===== src/rtl/lcplc_input_sequencer.sv =====
// Front-end sequencer for the LCPLC coder: tags a raw block-sequential sample
// stream with end-of-row / slice / band-stack / image flags for one image.
module lcplc_input_sequencer #(
    parameter int unsigned DATA_WIDTH         = 16,
    parameter int unsigned MAX_SLICE_SIZE_LOG = 8,
    parameter int unsigned SIDE_WIDTH         = 5,
    parameter int unsigned BAND_WIDTH         = 8,
    parameter int unsigned BLOCK_WIDTH        = 16
) (
    input  logic                   clk,
    input  logic                   rst,
    input  logic                   cfg_start,
    input  logic [SIDE_WIDTH-1:0]  cfg_cols_m1,
    input  logic [SIDE_WIDTH-1:0]  cfg_rows_m1,
    input  logic [BAND_WIDTH-1:0]  cfg_bands_m1,
    input  logic [BLOCK_WIDTH-1:0] cfg_blocks_m1,
    output logic                   busy,
    output logic                   done,
    input  logic                   s_valid,
    output logic                   s_ready,
    input  logic [DATA_WIDTH-1:0]  s_data,
    output logic                   m_valid,
    input  logic                   m_ready,
    output logic [DATA_WIDTH-1:0]  m_data,
    output logic                   m_last_r,
    output logic                   m_last_s,
    output logic                   m_last_b,
    output logic                   m_last_i
);

    // A full-size coder slice must be expressible with the side fields.
    if (MAX_SLICE_SIZE_LOG > 2 * SIDE_WIDTH) begin : g_bad_geometry
        $error("SIDE_WIDTH too narrow to describe a maximum-size slice");
    end

    typedef enum logic [1:0] {
        ST_IDLE  = 2'd0,
        ST_RUN   = 2'd1,
        ST_FLUSH = 2'd2
    } state_t;

    state_t state, state_nxt;

    logic [SIDE_WIDTH-1:0]  cols_q, rows_q, col_q, row_q;
    logic [BAND_WIDTH-1:0]  bands_q, band_q;
    logic [BLOCK_WIDTH-1:0] blocks_q, block_q;

    logic s_hs_c, m_hs_c;
    logic last_r_c, last_s_c, last_b_c, last_i_c;
    logic start_c;

    // State register.
    always_ff @(posedge clk or negedge rst) begin
        if (!rst) begin
            state <= ST_IDLE;
        end else begin
            state <= state_nxt;
        end
    end

    // Next state, handshakes and flag decode from the current counters.
    always_comb begin
        state_nxt = state;
        s_ready   = 1'b0;
        start_c   = 1'b0;

        last_r_c = (col_q == cols_q);
        last_s_c = last_r_c && (row_q == rows_q);
        last_b_c = last_s_c && (band_q == bands_q);
        last_i_c = last_b_c && (block_q == blocks_q);

        if (state == ST_RUN) begin
            s_ready = !m_valid || m_ready;
        end
        s_hs_c = s_valid && s_ready;
        m_hs_c = m_valid && m_ready;

        case (state)
            ST_IDLE: begin
                if (cfg_start) begin
                    start_c   = 1'b1;
                    state_nxt = ST_RUN;
                end
            end
            ST_RUN: begin
                if (s_hs_c && last_i_c) begin
                    state_nxt = ST_FLUSH;
                end
            end
            ST_FLUSH: begin
                if (m_hs_c && m_last_i) begin
                    state_nxt = ST_IDLE;
                end
            end
            default: state_nxt = ST_IDLE;
        endcase
    end

    // Geometry capture at image start and position counters advanced per accepted sample.
    always_ff @(posedge clk or negedge rst) begin
        if (!rst) begin
            cols_q   <= '0;
            rows_q   <= '0;
            bands_q  <= '0;
            blocks_q <= '0;
            col_q    <= '0;
            row_q    <= '0;
            band_q   <= '0;
            block_q  <= '0;
        end else if (start_c) begin
            cols_q   <= cfg_cols_m1;
            rows_q   <= cfg_rows_m1;
            bands_q  <= cfg_bands_m1;
            blocks_q <= cfg_blocks_m1;
            col_q    <= '0;
            row_q    <= '0;
            band_q   <= '0;
            block_q  <= '0;
        end else if (s_hs_c) begin
            if (last_i_c) begin
                col_q   <= '0;
                row_q   <= '0;
                band_q  <= '0;
                block_q <= '0;
            end else if (last_b_c) begin
                col_q   <= '0;
                row_q   <= '0;
                band_q  <= '0;
                block_q <= block_q + BLOCK_WIDTH'(1);
            end else if (last_s_c) begin
                col_q  <= '0;
                row_q  <= '0;
                band_q <= band_q + BAND_WIDTH'(1);
            end else if (last_r_c) begin
                col_q <= '0;
                row_q <= row_q + SIDE_WIDTH'(1);
            end else begin
                col_q <= col_q + SIDE_WIDTH'(1);
            end
        end
    end

    // Single output register stage; word and flags hold until taken downstream.
    always_ff @(posedge clk or negedge rst) begin
        if (!rst) begin
            m_valid  <= 1'b0;
            m_data   <= '0;
            m_last_r <= 1'b0;
            m_last_s <= 1'b0;
            m_last_b <= 1'b0;
            m_last_i <= 1'b0;
        end else if (s_hs_c) begin
            m_valid  <= 1'b1;
            m_data   <= s_data;
            m_last_r <= last_r_c;
            m_last_s <= last_s_c;
            m_last_b <= last_b_c;
            m_last_i <= last_i_c;
        end else if (m_hs_c) begin
            m_valid <= 1'b0;
        end
    end

    // Status: busy follows the next state, done marks the image's final output handshake.
    always_ff @(posedge clk or negedge rst) begin
        if (!rst) begin
            busy <= 1'b0;
            done <= 1'b0;
        end else begin
            busy <= (state_nxt != ST_IDLE);
            done <= (state == ST_FLUSH) && m_hs_c && m_last_i;
        end
    end

endmodule

===== config.mk =====
export PLATFORM = ihp-sg13g2
export DESIGN_NAME = lcplc_input_sequencer
export DESIGN_NICKNAME = d
export VERILOG_FILES = /design/src/rtl/lcplc_input_sequencer.sv
export SDC_FILE = /design/constraint.sdc
export NUM_CORES = 1
export LEC_CHECK = 0
export BUFFER_PORTS_ARGS = -buffer_cell sg13g2_buf_4
export CAP_MARGIN = 15
export CELL_PAD_IN_SITES_DETAIL_PLACEMENT = 1
export CELL_PAD_IN_SITES_GLOBAL_PLACEMENT = 1
export CORE_UTILIZATION = 42
export DETAILED_ROUTE_END_ITERATION = 7
export PLACE_DENSITY_LB_ADDON = 0.2
export SKIP_CTS_REPAIR_TIMING = 1
export SYNTH_ARGS = -nofsm -noshare
export SYNTH_HDL_FRONTEND = slang
export SYNTH_SLANG_ARGS = --single-unit
export TNS_END_PERCENT = 5

===== constraint.sdc =====
create_clock -name clk -period 1.4 [get_ports clk]
set_clock_uncertainty 0.1 [all_clocks]
set_input_delay 0.35 -clock clk [delete_from_list [all_inputs] [get_ports clk]]
set_output_delay 0.35 -clock clk [all_outputs]
set_load 0.05 [all_outputs]

==> results of run 1 <==
cells in the mapped netlist:
cell | n | area share [%]
sg13g2_nor3_2 | 2 | 0.39
sg13g2_nor2_1 | 20 | 1.7
sg13g2_and3_1 | 5 | 0.76
sg13g2_a22oi_1 | 5 | 0.65
sg13g2_nor2b_1 | 11 | 1.2
sg13g2_a21oi_1 | 36 | 3.9
sg13g2_nand3b_1 | 9 | 1.4
sg13g2_nor3_1 | 2 | 0.22
sg13g2_nand2b_1 | 7 | 0.76
sg13g2_mux2_1 | 51 | 11
sg13g2_o21ai_1 | 38 | 4.1
sg13g2_a21o_1 | 2 | 0.30
sg13g2_buf_4 | 1 | 0.17
sg13g2_a221oi_1 | 1 | 0.17
sg13g2_and2_1 | 8 | 0.87
sg13g2_or2_1 | 2 | 0.22
sg13g2_nand2_1 | 13 | 1.1
sg13g2_nor4_1 | 2 | 0.26
sg13g2_and3_2 | 1 | 0.15
sg13g2_buf_2 | 11 | 1.2
sg13g2_and4_1 | 2 | 0.35
sg13g2_buf_8 | 4 | 1.1
sg13g2_nand3_1 | 12 | 1.3
sg13g2_nor4_2 | 3 | 0.78
sg13g2_dfrbpq_1 | 93 | 54
sg13g2_buf_16 | 1 | 0.54
sg13g2_nand4_1 | 20 | 2.6
sg13g2_buf_1 | 15 | 1.3
sg13g2_xnor2_1 | 34 | 5.9
sg13g2_inv_1 | 18 | 1.2
worst max-delay path by stage:
stage             endpoint  slack (ns)
2_1_floorplan  block_q[11]       -0.06
3_5_place_dp    block_q[5]       -0.10
5_1_grt        block_q[13]       -0.18
4_1_cts        block_q[14]       -0.09
6_report       block_q[13]       -0.07
3_3_place_gp      row_q[2]       -0.04
layout by cell type (no fill, tap or decap), types with 2 or more instances in the layout:
cell type         n
sg13g2_xnor2_1   34
sg13g2_nor2b_2    2
sg13g2_a21oi_2    2
sg13g2_buf_4     85
sg13g2_buf_1     77
sg13g2_nor3_2     2
sg13g2_a21oi_1   34
sg13g2_nor2b_1    9
sg13g2_nor4_1     2
sg13g2_nor3_1     2
sg13g2_nand3b_1   9
sg13g2_buf_8      8
sg13g2_inv_1     21
sg13g2_nor2_1    19
sg13g2_dfrbpq_2  14
sg13g2_nand3_1   12
sg13g2_dfrbpq_1  79
sg13g2_nand4_1   20
sg13g2_buf_16    16
sg13g2_nand2b_1   7
sg13g2_buf_2     19
sg13g2_o21ai_1   38
sg13g2_nand2_1   12
sg13g2_a21o_1     2
sg13g2_and2_1     5
sg13g2_a22oi_1    5
sg13g2_and3_1     5
sg13g2_nor4_2     3
sg13g2_and2_2     3
sg13g2_mux2_1    51
final cells by class:
cell class	count	area, µm²	area share [%]
sequential	93	4580	41.8
multi-input combinational	286	3400	31.0
timing repair buffer	188	2130	19.4
clock buffer	17	749	6.83
inverter	18	98.0	0.893
clock inverter	3	16.3	0.149
cells by family (layout without fill, tap and decap cells):
family          Yosys count  after routing  share of synthesized area (%)
simple gates            119            119                           14.1
compound gates           82             82                           9.14
flops                    93             93                           54.4
mux                      51             51                           11.0
buf+inv                  50            226                           5.50
xor+xnor                 34             34                           5.89
per-stage QoR:
step / power [W] / utilization, % / area (µm²)
3_3_place_gp: 0.00500 / 52.5 / 10000
5_1_grt: 0.00782 / 57.3 / 11000
3_5_place_dp: 0.00503 / 52.5 / 10000
6_report: 0.00757 / 57.3 / 11000
4_1_cts: 0.00757 / 56.5 / 10800
2_1_floorplan: 0.00470 / - / 8410
state kept, by name (all words and copies together) (netlist names), 2 cells and up:
| signal | count |
|---|---|
| block_q | 16 |
| blocks_q | 16 |
| m_data | 16 |
| band_q | 8 |
| bands_q | 8 |
| col_q | 5 |
| cols_q | 5 |
| row_q | 5 |
| rows_q | 5 |
| state | 2 |
worst max-delay path, delay by kind of cell, from the launching register on:
kind | cells | cell delay (ns)
xor gates and xnor gates | 1 | 0.12
AOI/OAI and AO/OA | 1 | 0.10
and+or+nand+nor | 4 | 0.55
buffers and inverters | 2 | 0.27
DFF | 1 | 0.19
routing by layer:
layer / up-vias / wire length, µm
Metal1: 1917 / -
Metal2: 1711 / 9050
Metal3: 43 / 7740
Metal4: 0 / 164
Metal5: - / 0
where the power goes:
group | internal [W] | total (W) | switching, W
sequential | 0.00394 | 0.00405 | 0.000117
clock | 0.00172 | 0.00252 | 0.000803
combinational | 0.000497 | 0.00100 | 0.000503
==> metrics.txt, run 1 <==
# TYPE chip_impl_metric gauge
chip_impl_metric{name="gp_congestion",unit=""} 0.463
chip_impl_metric{name="maxCapViolCount",unit=""} 0
chip_impl_info{name="failed_checks",value="max-fanout violations, negative setup slack"} 1
chip_impl_info{name="reg2reg_to",value="block_q[13]"} 1
chip_impl_metric{name="initial_utilization",unit="%"} 43.8
chip_impl_metric{name="number_of_antenna_violations_at_the_first_check_in_global_routing",unit=""} 0
chip_impl_metric{name="area_growth_syn_to_layout",unit="%"} 30.9
chip_impl_metric{name="routed_wirelength",unit="µm"} 17000
chip_impl_metric{name="routing_usage_on_metal4",unit="%"} 0.0291
chip_impl_metric{name="globalRouteOverflowTotal",unit=""} 0
chip_impl_metric{name="clk_path_buf_depth",unit=""} 2
chip_impl_metric{name="yosys_warnings",unit=""} 1
chip_impl_metric{name="dp_slack",unit="ns"} -0.102
chip_impl_metric{name="netlist_area",unit="mm²"} 0.00838
chip_impl_metric{name="p_leak",unit="nW"} 539
chip_impl_info{name="r2r_start",value="rows_q[1]"} 1
chip_impl_metric{name="synth_nets",unit=""} 484
chip_impl_metric{name="clock_sink_count",unit=""} 93
chip_impl_metric{name="route.detailed.drc",unit=""} 0
chip_impl_metric{name="die_area",unit="mm²"} 0.0311
chip_impl_metric{name="fin_tns_setup",unit="ns"} -0.414
chip_impl_metric{name="required",unit="ns"} 1.47
chip_impl_metric{name="power.ir.vdd_worst",unit="mV"} 7.77
chip_impl_metric{name="rrSetupSlack",unit="ns"} -0.07
chip_impl_metric{name="htreeDepth",unit=""} 4
chip_impl_metric{name="io-pin-count",unit=""} 79
chip_impl_metric{name="timing_worst_slew_pin_value",unit="ns"} 0.229
chip_impl_metric{name="vias",unit=""} 3671
chip_impl_metric{name="synthCells",unit=""} 429
chip_impl_metric{name="final-hold-violation-count",unit=""} 0
chip_impl_info{name="grt_setup_unrepaired",value="yes"} 1
chip_impl_metric{name="numPortBuffers",unit=""} 78
chip_impl_metric{name="synth.lib_cells_used.distinct",unit=""} 30
chip_impl_metric{name="core_area",unit="mm²"} 0.0191
chip_impl_metric{name="grt_usage",unit="%"} 7.60
chip_impl_metric{name="hold_slack",unit="ns"} 0.133
chip_impl_metric{name="clock_latency",unit="ns"} 0.30
chip_impl_metric{name="final.setup.worst_slack",unit="ns"} -0.0685
chip_impl_info{name="cts_tree",value="built"} 1
chip_impl_metric{name="grt_pass1_vias",unit=""} 3964
chip_impl_metric{name="critical_path_arrival",unit="ns"} 1.53
chip_impl_metric{name="worst_r2r_path_depth",unit=""} 8
chip_impl_metric{name="row_count",unit=""} 36
chip_impl_info{name="timing.critical_path.cells",value="xnor2_1, and3_1, nand4_1, buf_2, nor4_2, buf_4, nand4_1, a21oi_1"} 1
chip_impl_info{name="worst_hold_startpoint",value="m_ready"} 1
chip_impl_metric{name="post_route_minimum_period",unit="ns"} 1.47
chip_impl_info{name="top_usage_layer_grt",value="Metal2"} 1
chip_impl_metric{name="metal2_grt_util",unit="%"} 18.7
chip_impl_metric{name="synth_seq_area_share",unit="%"} 54.4
chip_impl_metric{name="well_tap_count",unit=""} 0
chip_impl_metric{name="hold-path-cell-count",unit=""} 3
chip_impl_metric{name="firstDrtPassIters",unit=""} 4
chip_impl_metric{name="worstPathMaxFanout",unit=""} 8
chip_impl_info{name="path_common_cell",value="sg13g2_nand4_1"} 1
chip_impl_metric{name="flop_and_latch_count_out_of_synthesis",unit=""} 93
chip_impl_metric{name="fanout_violations",unit=""} 1
chip_impl_info{name="outcome",value="complete, but fails checks"} 1
chip_impl_metric{name="hpwlAfterDp",unit="µm"} 13400
chip_impl_metric{name="setup_violations",unit=""} 14
chip_impl_metric{name="share_of_post_route_cells_with_drive_strength_above_1",unit="%"} 26.3
chip_impl_metric{name="diodes",unit=""} 0
chip_impl_metric{name="tritoncts_buffer_count",unit=""} 17
chip_impl_info{name="start_kind",value="flop"} 1
chip_impl_info{name="slowest_stage",value="sg13g2_dfrbpq_2"} 1
chip_impl_metric{name="instances_no_fill",unit=""} 605
chip_impl_metric{name="mean_cell_area_of_the_mapped_netlist",unit="µm²"} 19.5
chip_impl_metric{name="layout_fillers",unit=""} 1181
chip_impl_metric{name="drt-wirelength-per-cell",unit="µm"} 28.0
chip_impl_info{name="startpoint",value="rows_q[1]"} 1
chip_impl_metric{name="fmax",unit="MHz"} 681
chip_impl_metric{name="nets",unit=""} 659
chip_impl_info{name="end_kind",value="flop"} 1
chip_impl_metric{name="routed_via_density",unit=""} 6.07
chip_impl_metric{name="grt_pass1_wl",unit="µm"} 26700
chip_impl_metric{name="drc_marker_count_from_the_first_detailed_route_iteration",unit=""} 137
chip_impl_metric{name="chipWidth",unit="µm"} 176
chip_impl_info{name="holdCritPathClass",value="primary input to flop"} 1
chip_impl_metric{name="cts.clk_slew.worst_paths",unit="ns"} 0.03
chip_impl_metric{name="dp_cells",unit=""} 575
chip_impl_metric{name="p_per_area",unit="mW/mm²"} 690
chip_impl_metric{name="max_slew_margin",unit="%"} 90.9
chip_impl_metric{name="grt_max_degree",unit=""} 17
chip_impl_metric{name="grt.metal3_usage",unit="%"} 12.3
chip_impl_metric{name="maxSlewViolCount",unit=""} 0
chip_impl_metric{name="slowest_delay",unit="ns"} 0.19
chip_impl_info{name="root_buffer",value="sg13g2_buf_8"} 1
chip_impl_metric{name="postRouteAntennaNets",unit=""} 0
chip_impl_info{name="criticalPathCategory",value="flop to flop"} 1
chip_impl_metric{name="final_min_period_over_clock_period",unit="%"} 105
chip_impl_info{name="min_delay_worst_endpoint",value="done"} 1
chip_impl_metric{name="dieHeight",unit="µm"} 176
No activity file was read; power rests on OpenSTA's default activity.
==> inputs of run 2 (changes only) <==
Settings changed: CORE_MARGIN set to 24, RECOVER_POWER set to 50.
==> run 2 against run 1 <==
The run still ends with max-fanout violations, negative setup slack unresolved. Sequential share of layout area shrank 0.20 points. Critical path depth is the same. Via count grew 0.57%. First-iteration DRC count grew 22%. Sequential cell count is the same. Total power grew 0.29%. Die area grew 15%. Setup slack lost 0.036 ns. Core utilization shrank 0.13 points. Critical path type unchanged. Largest power group unchanged.
==> metrics.txt, run 2 (synthesis gave the netlist of run 1 again) <==
# TYPE chip_impl_metric gauge
chip_impl_info{name="r2r_start",value="cols_q[4]"} 1
chip_impl_metric{name="initial_utilization",unit="%"} 43.6
chip_impl_metric{name="die_area",unit="mm²"} 0.0358
chip_impl_metric{name="final-hold-violation-count",unit=""} 0
chip_impl_metric{name="hpwlAfterDp",unit="µm"} 13800
chip_impl_info{name="layout_top_registers",value="block_q (16), blocks_q (16), m_data (16)"} 1
chip_impl_info{name="min_delay_worst_endpoint",value="rows_q[3]"} 1
chip_impl_metric{name="layout_fillers",unit=""} 1180
chip_impl_metric{name="tritoncts_buffer_count",unit=""} 17
chip_impl_metric{name="grt_pass1_vias",unit=""} 4018
chip_impl_metric{name="chipWidth",unit="µm"} 189
chip_impl_info{name="holdCritPathClass",value="primary input to flop"} 1
chip_impl_metric{name="power.ir.vdd_worst",unit="mV"} 9.61
chip_impl_info{name="reg2reg_to",value="block_q[10]"} 1
chip_impl_metric{name="io-pin-count",unit=""} 79
chip_impl_metric{name="rrSetupSlack",unit="ns"} -0.10
chip_impl_metric{name="p_per_area",unit="mW/mm²"} 691
chip_impl_metric{name="maxCapViolCount",unit=""} 0
chip_impl_metric{name="hold_slack",unit="ns"} 0.137
chip_impl_metric{name="numPortBuffers",unit=""} 78
chip_impl_metric{name="diodes",unit=""} 0
chip_impl_metric{name="row_count",unit=""} 36
chip_impl_info{name="layout_commonest_cell",value="sg13g2_buf_1"} 1
chip_impl_info{name="worst_hold_startpoint",value="cfg_rows_m1[3]"} 1
chip_impl_metric{name="critical_path_arrival",unit="ns"} 1.56
chip_impl_metric{name="firstDrtPassIters",unit=""} 4
chip_impl_metric{name="grt_usage",unit="%"} 6.80
chip_impl_info{name="failed_checks",value="max-fanout violations, negative setup slack"} 1
chip_impl_metric{name="dp_slack",unit="ns"} -0.160
chip_impl_metric{name="multi_input_area",unit="mm²"} 0.00340
chip_impl_metric{name="core_area",unit="mm²"} 0.0192
chip_impl_metric{name="cts.clk_slew.worst_paths",unit="ns"} 0.03
chip_impl_info{name="criticalPathCategory",value="flop to flop"} 1
chip_impl_info{name="start_kind",value="flop"} 1
chip_impl_metric{name="register_area",unit="mm²"} 0.00457
chip_impl_metric{name="total_power",unit="W"} 0.00760
chip_impl_metric{name="well_tap_count",unit=""} 0
chip_impl_metric{name="final_core_util",unit="%"} 57.2
chip_impl_metric{name="htreeDepth",unit=""} 4
chip_impl_metric{name="gp_congestion",unit=""} 0.551
chip_impl_metric{name="hold-path-cell-count",unit=""} 2
chip_impl_metric{name="max_slew_margin",unit="%"} 88.7
chip_impl_metric{name="clock_latency",unit="ns"} 0.30
chip_impl_info{name="outcome",value="complete, but fails checks"} 1
chip_impl_info{name="cts_tree",value="built"} 1
chip_impl_info{name="end_kind",value="flop"} 1
chip_impl_metric{name="dieHeight",unit="µm"} 189
chip_impl_metric{name="fanout_violations",unit=""} 1
chip_impl_metric{name="route.detailed.drc",unit=""} 0
chip_impl_metric{name="worst_r2r_path_depth",unit=""} 8
chip_impl_metric{name="drc_marker_count_from_the_first_detailed_route_iteration",unit=""} 167
chip_impl_metric{name="fmax",unit="MHz"} 665
chip_impl_metric{name="share_of_post_route_cells_with_drive_strength_above_1",unit="%"} 23.1
chip_impl_metric{name="required",unit="ns"} 1.46
chip_impl_metric{name="drt-wirelength-per-cell",unit="µm"} 28.8
chip_impl_metric{name="setup_violations",unit=""} 18
chip_impl_metric{name="final_min_period_over_clock_period",unit="%"} 107
chip_impl_info{name="commonest_cells_after_routing_fill_and_taps_aside",value="sg13g2_buf_1 (95), sg13g2_dfrbpq_1 (88), sg13g2_buf_4 (82)"} 1
chip_impl_metric{name="grt_max_degree",unit=""} 17
chip_impl_metric{name="routed_wirelength",unit="µm"} 17700
chip_impl_metric{name="maxSlewViolCount",unit=""} 0
chip_impl_info{name="grt_setup_unrepaired",value="yes"} 1
chip_impl_metric{name="detailed_place.area",unit="mm²"} 0.0101
chip_impl_metric{name="routed_via_density",unit=""} 5.99
chip_impl_metric{name="nets",unit=""} 670
chip_impl_metric{name="vias",unit=""} 3692
chip_impl_metric{name="post_route_minimum_period",unit="ns"} 1.50
chip_impl_metric{name="postRouteAntennaNets",unit=""} 0
chip_impl_metric{name="number_of_antenna_violations_at_the_first_check_in_global_routing",unit=""} 0
chip_impl_metric{name="timing_worst_slew_pin_value",unit="ns"} 0.283
chip_impl_metric{name="clk_path_buf_depth",unit=""} 2
chip_impl_metric{name="final.setup.worst_slack",unit="ns"} -0.104
chip_impl_metric{name="worstPathMaxFanout",unit=""} 6
chip_impl_metric{name="grt_pass1_wl",unit="µm"} 27600
chip_impl_metric{name="clock_sink_count",unit=""} 93
chip_impl_info{name="root_buffer",value="sg13g2_buf_8"} 1
chip_impl_metric{name="area_growth_syn_to_layout",unit="%"} 31.1
chip_impl_metric{name="postLayoutCellArea",unit="mm²"} 0.0110
chip_impl_metric{name="globalRouteOverflowTotal",unit=""} 0
chip_impl_metric{name="p_leak",unit="nW"} 542
run 2: cell count changes in the layout (fill, tap and decap cells not counted), moves of 2 or more:
cell	previous run	this run
sg13g2_dfrbpq_2	14	5
sg13g2_buf_1	77	95
sg13g2_buf_8	8	6
sg13g2_dfrbpq_1	79	88
sg13g2_buf_2	19	17
sg13g2_buf_4	85	82
run 2: worst max path at each step:
| stage | endpoint | slack (ns) | start | depth (start not counted) |
|---|---|---|---|---|
| after floorplan | block_q[11] | -0.06 | m_ready | 9 |
| after global routing | block_q[9] | -0.24 | rows_q[1] | 8 |
| final | block_q[10] | -0.10 | cols_q[4] | 8 |
| after global placement | block_q[11] | -0.11 | m_ready | 8 |
| after detailed placement | block_q[15] | -0.16 | m_ready | 8 |
| after CTS | block_q[15] | -0.14 | col_q[2] | 8 |
run 2: area by class of cell:
| cell class | count | area share (%) |
|---|---|---|
| sequential | 93 | 41.6 |
| multi-input combinational | 286 | 31.0 |
| timing repair buffer | 199 | 19.6 |
| clock buffer | 17 | 6.82 |
| inverter | 18 | 0.908 |
| clock inverter | 3 | 0.149 |
run 2: critical path, cell delays in order (launching register included):
cell	delay (ns)
sg13g2_dfrbpq_1	0.19
sg13g2_xnor2_1	0.13
sg13g2_and3_2	0.19
sg13g2_nand4_1	0.11
sg13g2_buf_4	0.11
sg13g2_nor4_2	0.17
sg13g2_buf_2	0.17
sg13g2_nand3b_1	0.11
sg13g2_a21oi_1	0.09
run 2: layer usage:
metal / vias to the layer above / wire length, µm / track usage (%)
Metal5: - / 0 / 0
Metal4: 0 / 152 / 0.0123
Metal3: 40 / 7990 / 10.8
Metal2: 1702 / 9570 / 17.1
Metal1: 1950 / - / -
run 2: through the flow:
stage               setup TNS (ns)  instances
detailed placement           -3.04        592
floorplan                   -0.679        429
global route                 -3.91        616
CTS                          -1.26        612
finish                       -1.12        616
global placement             -1.73        592
run 2: report_power, final:
group          internal [W]  switching [W]
Clock               0.00172       0.000819
Sequential          0.00393       0.000113
Combinational      0.000503       0.000515
==> inputs of run 3 (changes only) <==
Settings changed: CORE_ASPECT_RATIO set to 0.9.
==> run 3 against run 2 <==
The run still ends with max-fanout violations, negative setup slack unresolved. Global-route usage down 0.32 points. Core utilization fell by 0.34 points. Setup slack better by 0.045 ns. Wire length fell by 4.5%. Combinational power is 5% lower. Sequential power barely moved. Final cell count shrank 1.3%.
==> metrics.txt, run 3 (synthesis gave the netlist of run 1 again) <==
# TYPE chip_impl_metric gauge
chip_impl_metric{name="core_area",unit="mm²"} 0.0191
chip_impl_metric{name="timing_worst_slew_pin_value",unit="ns"} 0.245
chip_impl_metric{name="globalRouteOverflowTotal",unit=""} 0
chip_impl_info{name="commonest_cells_after_routing_fill_and_taps_aside",value="sg13g2_buf_1 (94), sg13g2_dfrbpq_1 (88), sg13g2_buf_4 (79)"} 1
chip_impl_metric{name="route.detailed.drc",unit=""} 0
chip_impl_info{name="grt_setup_unrepaired",value="yes"} 1
chip_impl_metric{name="diodes",unit=""} 0
chip_impl_info{name="timing.critical_path.cells",value="xnor2_1, and3_1, nand4_1, buf_2, nor4_2, buf_4, nand4_1, a21oi_1"} 1
chip_impl_metric{name="worst_r2r_path_depth",unit=""} 8
chip_impl_info{name="r2r_start",value="rows_q[3]"} 1
chip_impl_metric{name="initial_utilization",unit="%"} 43.8
chip_impl_info{name="outcome",value="complete, but fails checks"} 1
chip_impl_metric{name="die_area",unit="mm²"} 0.0358
chip_impl_metric{name="maxCapViolCount",unit=""} 0
chip_impl_metric{name="final_core_util",unit="%"} 56.9
chip_impl_info{name="end_kind",value="flop"} 1
chip_impl_metric{name="clock_sink_count",unit=""} 93
chip_impl_metric{name="area_growth_syn_to_layout",unit="%"} 29.8
chip_impl_metric{name="drc_marker_count_from_the_first_detailed_route_iteration",unit=""} 110
chip_impl_metric{name="tritoncts_buffer_count",unit=""} 17
chip_impl_info{name="criticalPathCategory",value="flop to flop"} 1
chip_impl_info{name="failed_checks",value="max-fanout violations, negative setup slack"} 1
chip_impl_metric{name="gp_congestion",unit=""} 0.563
chip_impl_metric{name="max_slew_margin",unit="%"} 90.2
chip_impl_info{name="reg2reg_to",value="block_q[15]"} 1
chip_impl_info{name="startpoint",value="rows_q[3]"} 1
chip_impl_metric{name="required",unit="ns"} 1.46
chip_impl_metric{name="metal3WireLength",unit="µm"} 8020
chip_impl_info{name="top_layer_used",value="Metal4"} 1
chip_impl_metric{name="rrSetupSlack",unit="ns"} -0.06
chip_impl_metric{name="critical_path_arrival",unit="ns"} 1.51
chip_impl_metric{name="well_tap_count",unit=""} 0
chip_impl_metric{name="routed_via_density",unit=""} 6.04
chip_impl_metric{name="hpwlAfterDp",unit="µm"} 13500
chip_impl_info{name="min_delay_worst_endpoint",value="done"} 1
chip_impl_metric{name="htreeDepth",unit=""} 4
chip_impl_metric{name="dieHeight",unit="µm"} 182
chip_impl_metric{name="numPortBuffers",unit=""} 78
chip_impl_metric{name="fmax",unit="MHz"} 686
chip_impl_metric{name="final.setup.worst_slack",unit="ns"} -0.0587
chip_impl_metric{name="final-hold-violation-count",unit=""} 0
chip_impl_metric{name="setup_violations",unit=""} 15
chip_impl_info{name="root_buffer",value="sg13g2_buf_8"} 1
chip_impl_metric{name="grt_max_degree",unit=""} 17
chip_impl_metric{name="power.ir.vdd_worst",unit="mV"} 10.6
chip_impl_metric{name="hold-path-cell-count",unit=""} 3
chip_impl_metric{name="firstDrtPassIters",unit=""} 4
chip_impl_metric{name="chipWidth",unit="µm"} 197
chip_impl_metric{name="number_of_antenna_violations_at_the_first_check_in_global_routing",unit=""} 0
chip_impl_metric{name="share_of_post_route_cells_with_drive_strength_above_1",unit="%"} 22.5
chip_impl_metric{name="worstPathMaxFanout",unit=""} 8
chip_impl_metric{name="clock_latency",unit="ns"} 0.30
chip_impl_metric{name="vias",unit=""} 3670
chip_impl_metric{name="fin_tns_setup",unit="ns"} -0.489
chip_impl_info{name="worst_hold_startpoint",value="m_ready"} 1
chip_impl_info{name="layout_commonest_cell",value="sg13g2_buf_1"} 1
chip_impl_metric{name="io-pin-count",unit=""} 79
chip_impl_info{name="cts_tree",value="built"} 1
chip_impl_info{name="path_common_cell",value="sg13g2_nand4_1"} 1
chip_impl_metric{name="maxSlewViolCount",unit=""} 0
chip_impl_metric{name="route.metal4.wl",unit="µm"} 230
chip_impl_metric{name="routed_wirelength",unit="µm"} 16900
chip_impl_info{name="holdCritPathClass",value="primary input to flop"} 1
chip_impl_metric{name="grt_usage",unit="%"} 6.48
chip_impl_metric{name="p_leak",unit="nW"} 538
chip_impl_metric{name="p_per_area",unit="mW/mm²"} 693
chip_impl_metric{name="final_min_period_over_clock_period",unit="%"} 104
chip_impl_metric{name="grt_pass1_vias",unit=""} 4088
chip_impl_metric{name="clk_path_buf_depth",unit=""} 2
chip_impl_metric{name="nets",unit=""} 662
chip_impl_info{name="start_kind",value="flop"} 1
chip_impl_info{name="layout_top_registers",value="block_q (16), blocks_q (16), m_data (16)"} 1
chip_impl_metric{name="row_count",unit=""} 34
chip_impl_info{name="slowest_stage",value="sg13g2_dfrbpq_1"} 1
chip_impl_metric{name="fanout_violations",unit=""} 1
chip_impl_metric{name="postRouteAntennaNets",unit=""} 0
chip_impl_metric{name="drt-wirelength-per-cell",unit="µm"} 27.8
chip_impl_metric{name="grt_pass1_wl",unit="µm"} 27000
chip_impl_metric{name="cts.clk_slew.worst_paths",unit="ns"} 0.03
chip_impl_metric{name="metal2Wirelength",unit="µm"} 8680
chip_impl_metric{name="post_route_minimum_period",unit="ns"} 1.46
chip_impl_metric{name="slowest_delay",unit="ns"} 0.19
## run 3: changes by cell type in the layout (fill, tap and decap cells not counted)
cell and change:
sg13g2_buf_1 -1, sg13g2_buf_2 -2, sg13g2_buf_4 -3, sg13g2_buf_8 -2, sg13g2_nand2_1 -1, sg13g2_nand2_2 +1
sg13g2_nand2b_1 +1, sg13g2_nand2b_2 -1, sg13g2_nor2_1 -2, sg13g2_nor2_2 +2
## run 3: per-stage QoR
stage | hold slack (ns) | area, µm² | instances | power (W) | worst slack, ns
after CTS | 0.124 | 10800 | 603 | 0.00758 | -0.109
after detailed placement | 0.195 | 10000 | 583 | 0.00503 | -0.102
after floorplan | 0.171 | 8410 | 429 | 0.00470 | -0.0612
after global placement | 0.193 | 10000 | 583 | 0.00501 | -0.0659
after global routing | 0.106 | 10900 | 608 | 0.00779 | -0.187
final | 0.140 | 10900 | 608 | 0.00754 | -0.0587
## run 3: how the worst max path moves through the flow
stage / endpoint / slack (ns)
after floorplan: block_q[11] / -0.06
after CTS: block_q[15] / -0.11
after global routing: block_q[13] / -0.19
after global placement: block_q[6] / -0.07
final: block_q[15] / -0.06
after detailed placement: col_q[2] / -0.10
## run 3: per-layer routing
layer	global-route usage, %	vias up
Metal1	-	1931
Metal2	15.3	1696
Metal3	11.1	43
Metal4	0	0
Metal5	0	-
## run 3: cell type report
class | count | area, µm²
timing repair buffer | 191 | 2040
sequential | 93 | 4570
inverter | 18 | 99.8
clock inverter | 3 | 16.3
fill | 1208 | 8250
multi-input combinational | 286 | 3410
clock buffer | 17 | 749
## run 3: power breakdown
group / switching, W / internal (W)
Sequential: 0.000114 / 0.00393
Combinational: 0.000497 / 0.000475
Clock: 0.000806 / 0.00171
Total: 0.00142 / 0.00612
## run 3: critical path: cells and delay by family, from the launching register on
kind	cells	cell delay [ns]
compound gates	1	0.09
xor+xnor	1	0.12
simple gates	4	0.52
flops	1	0.19
buf+inv	2	0.29
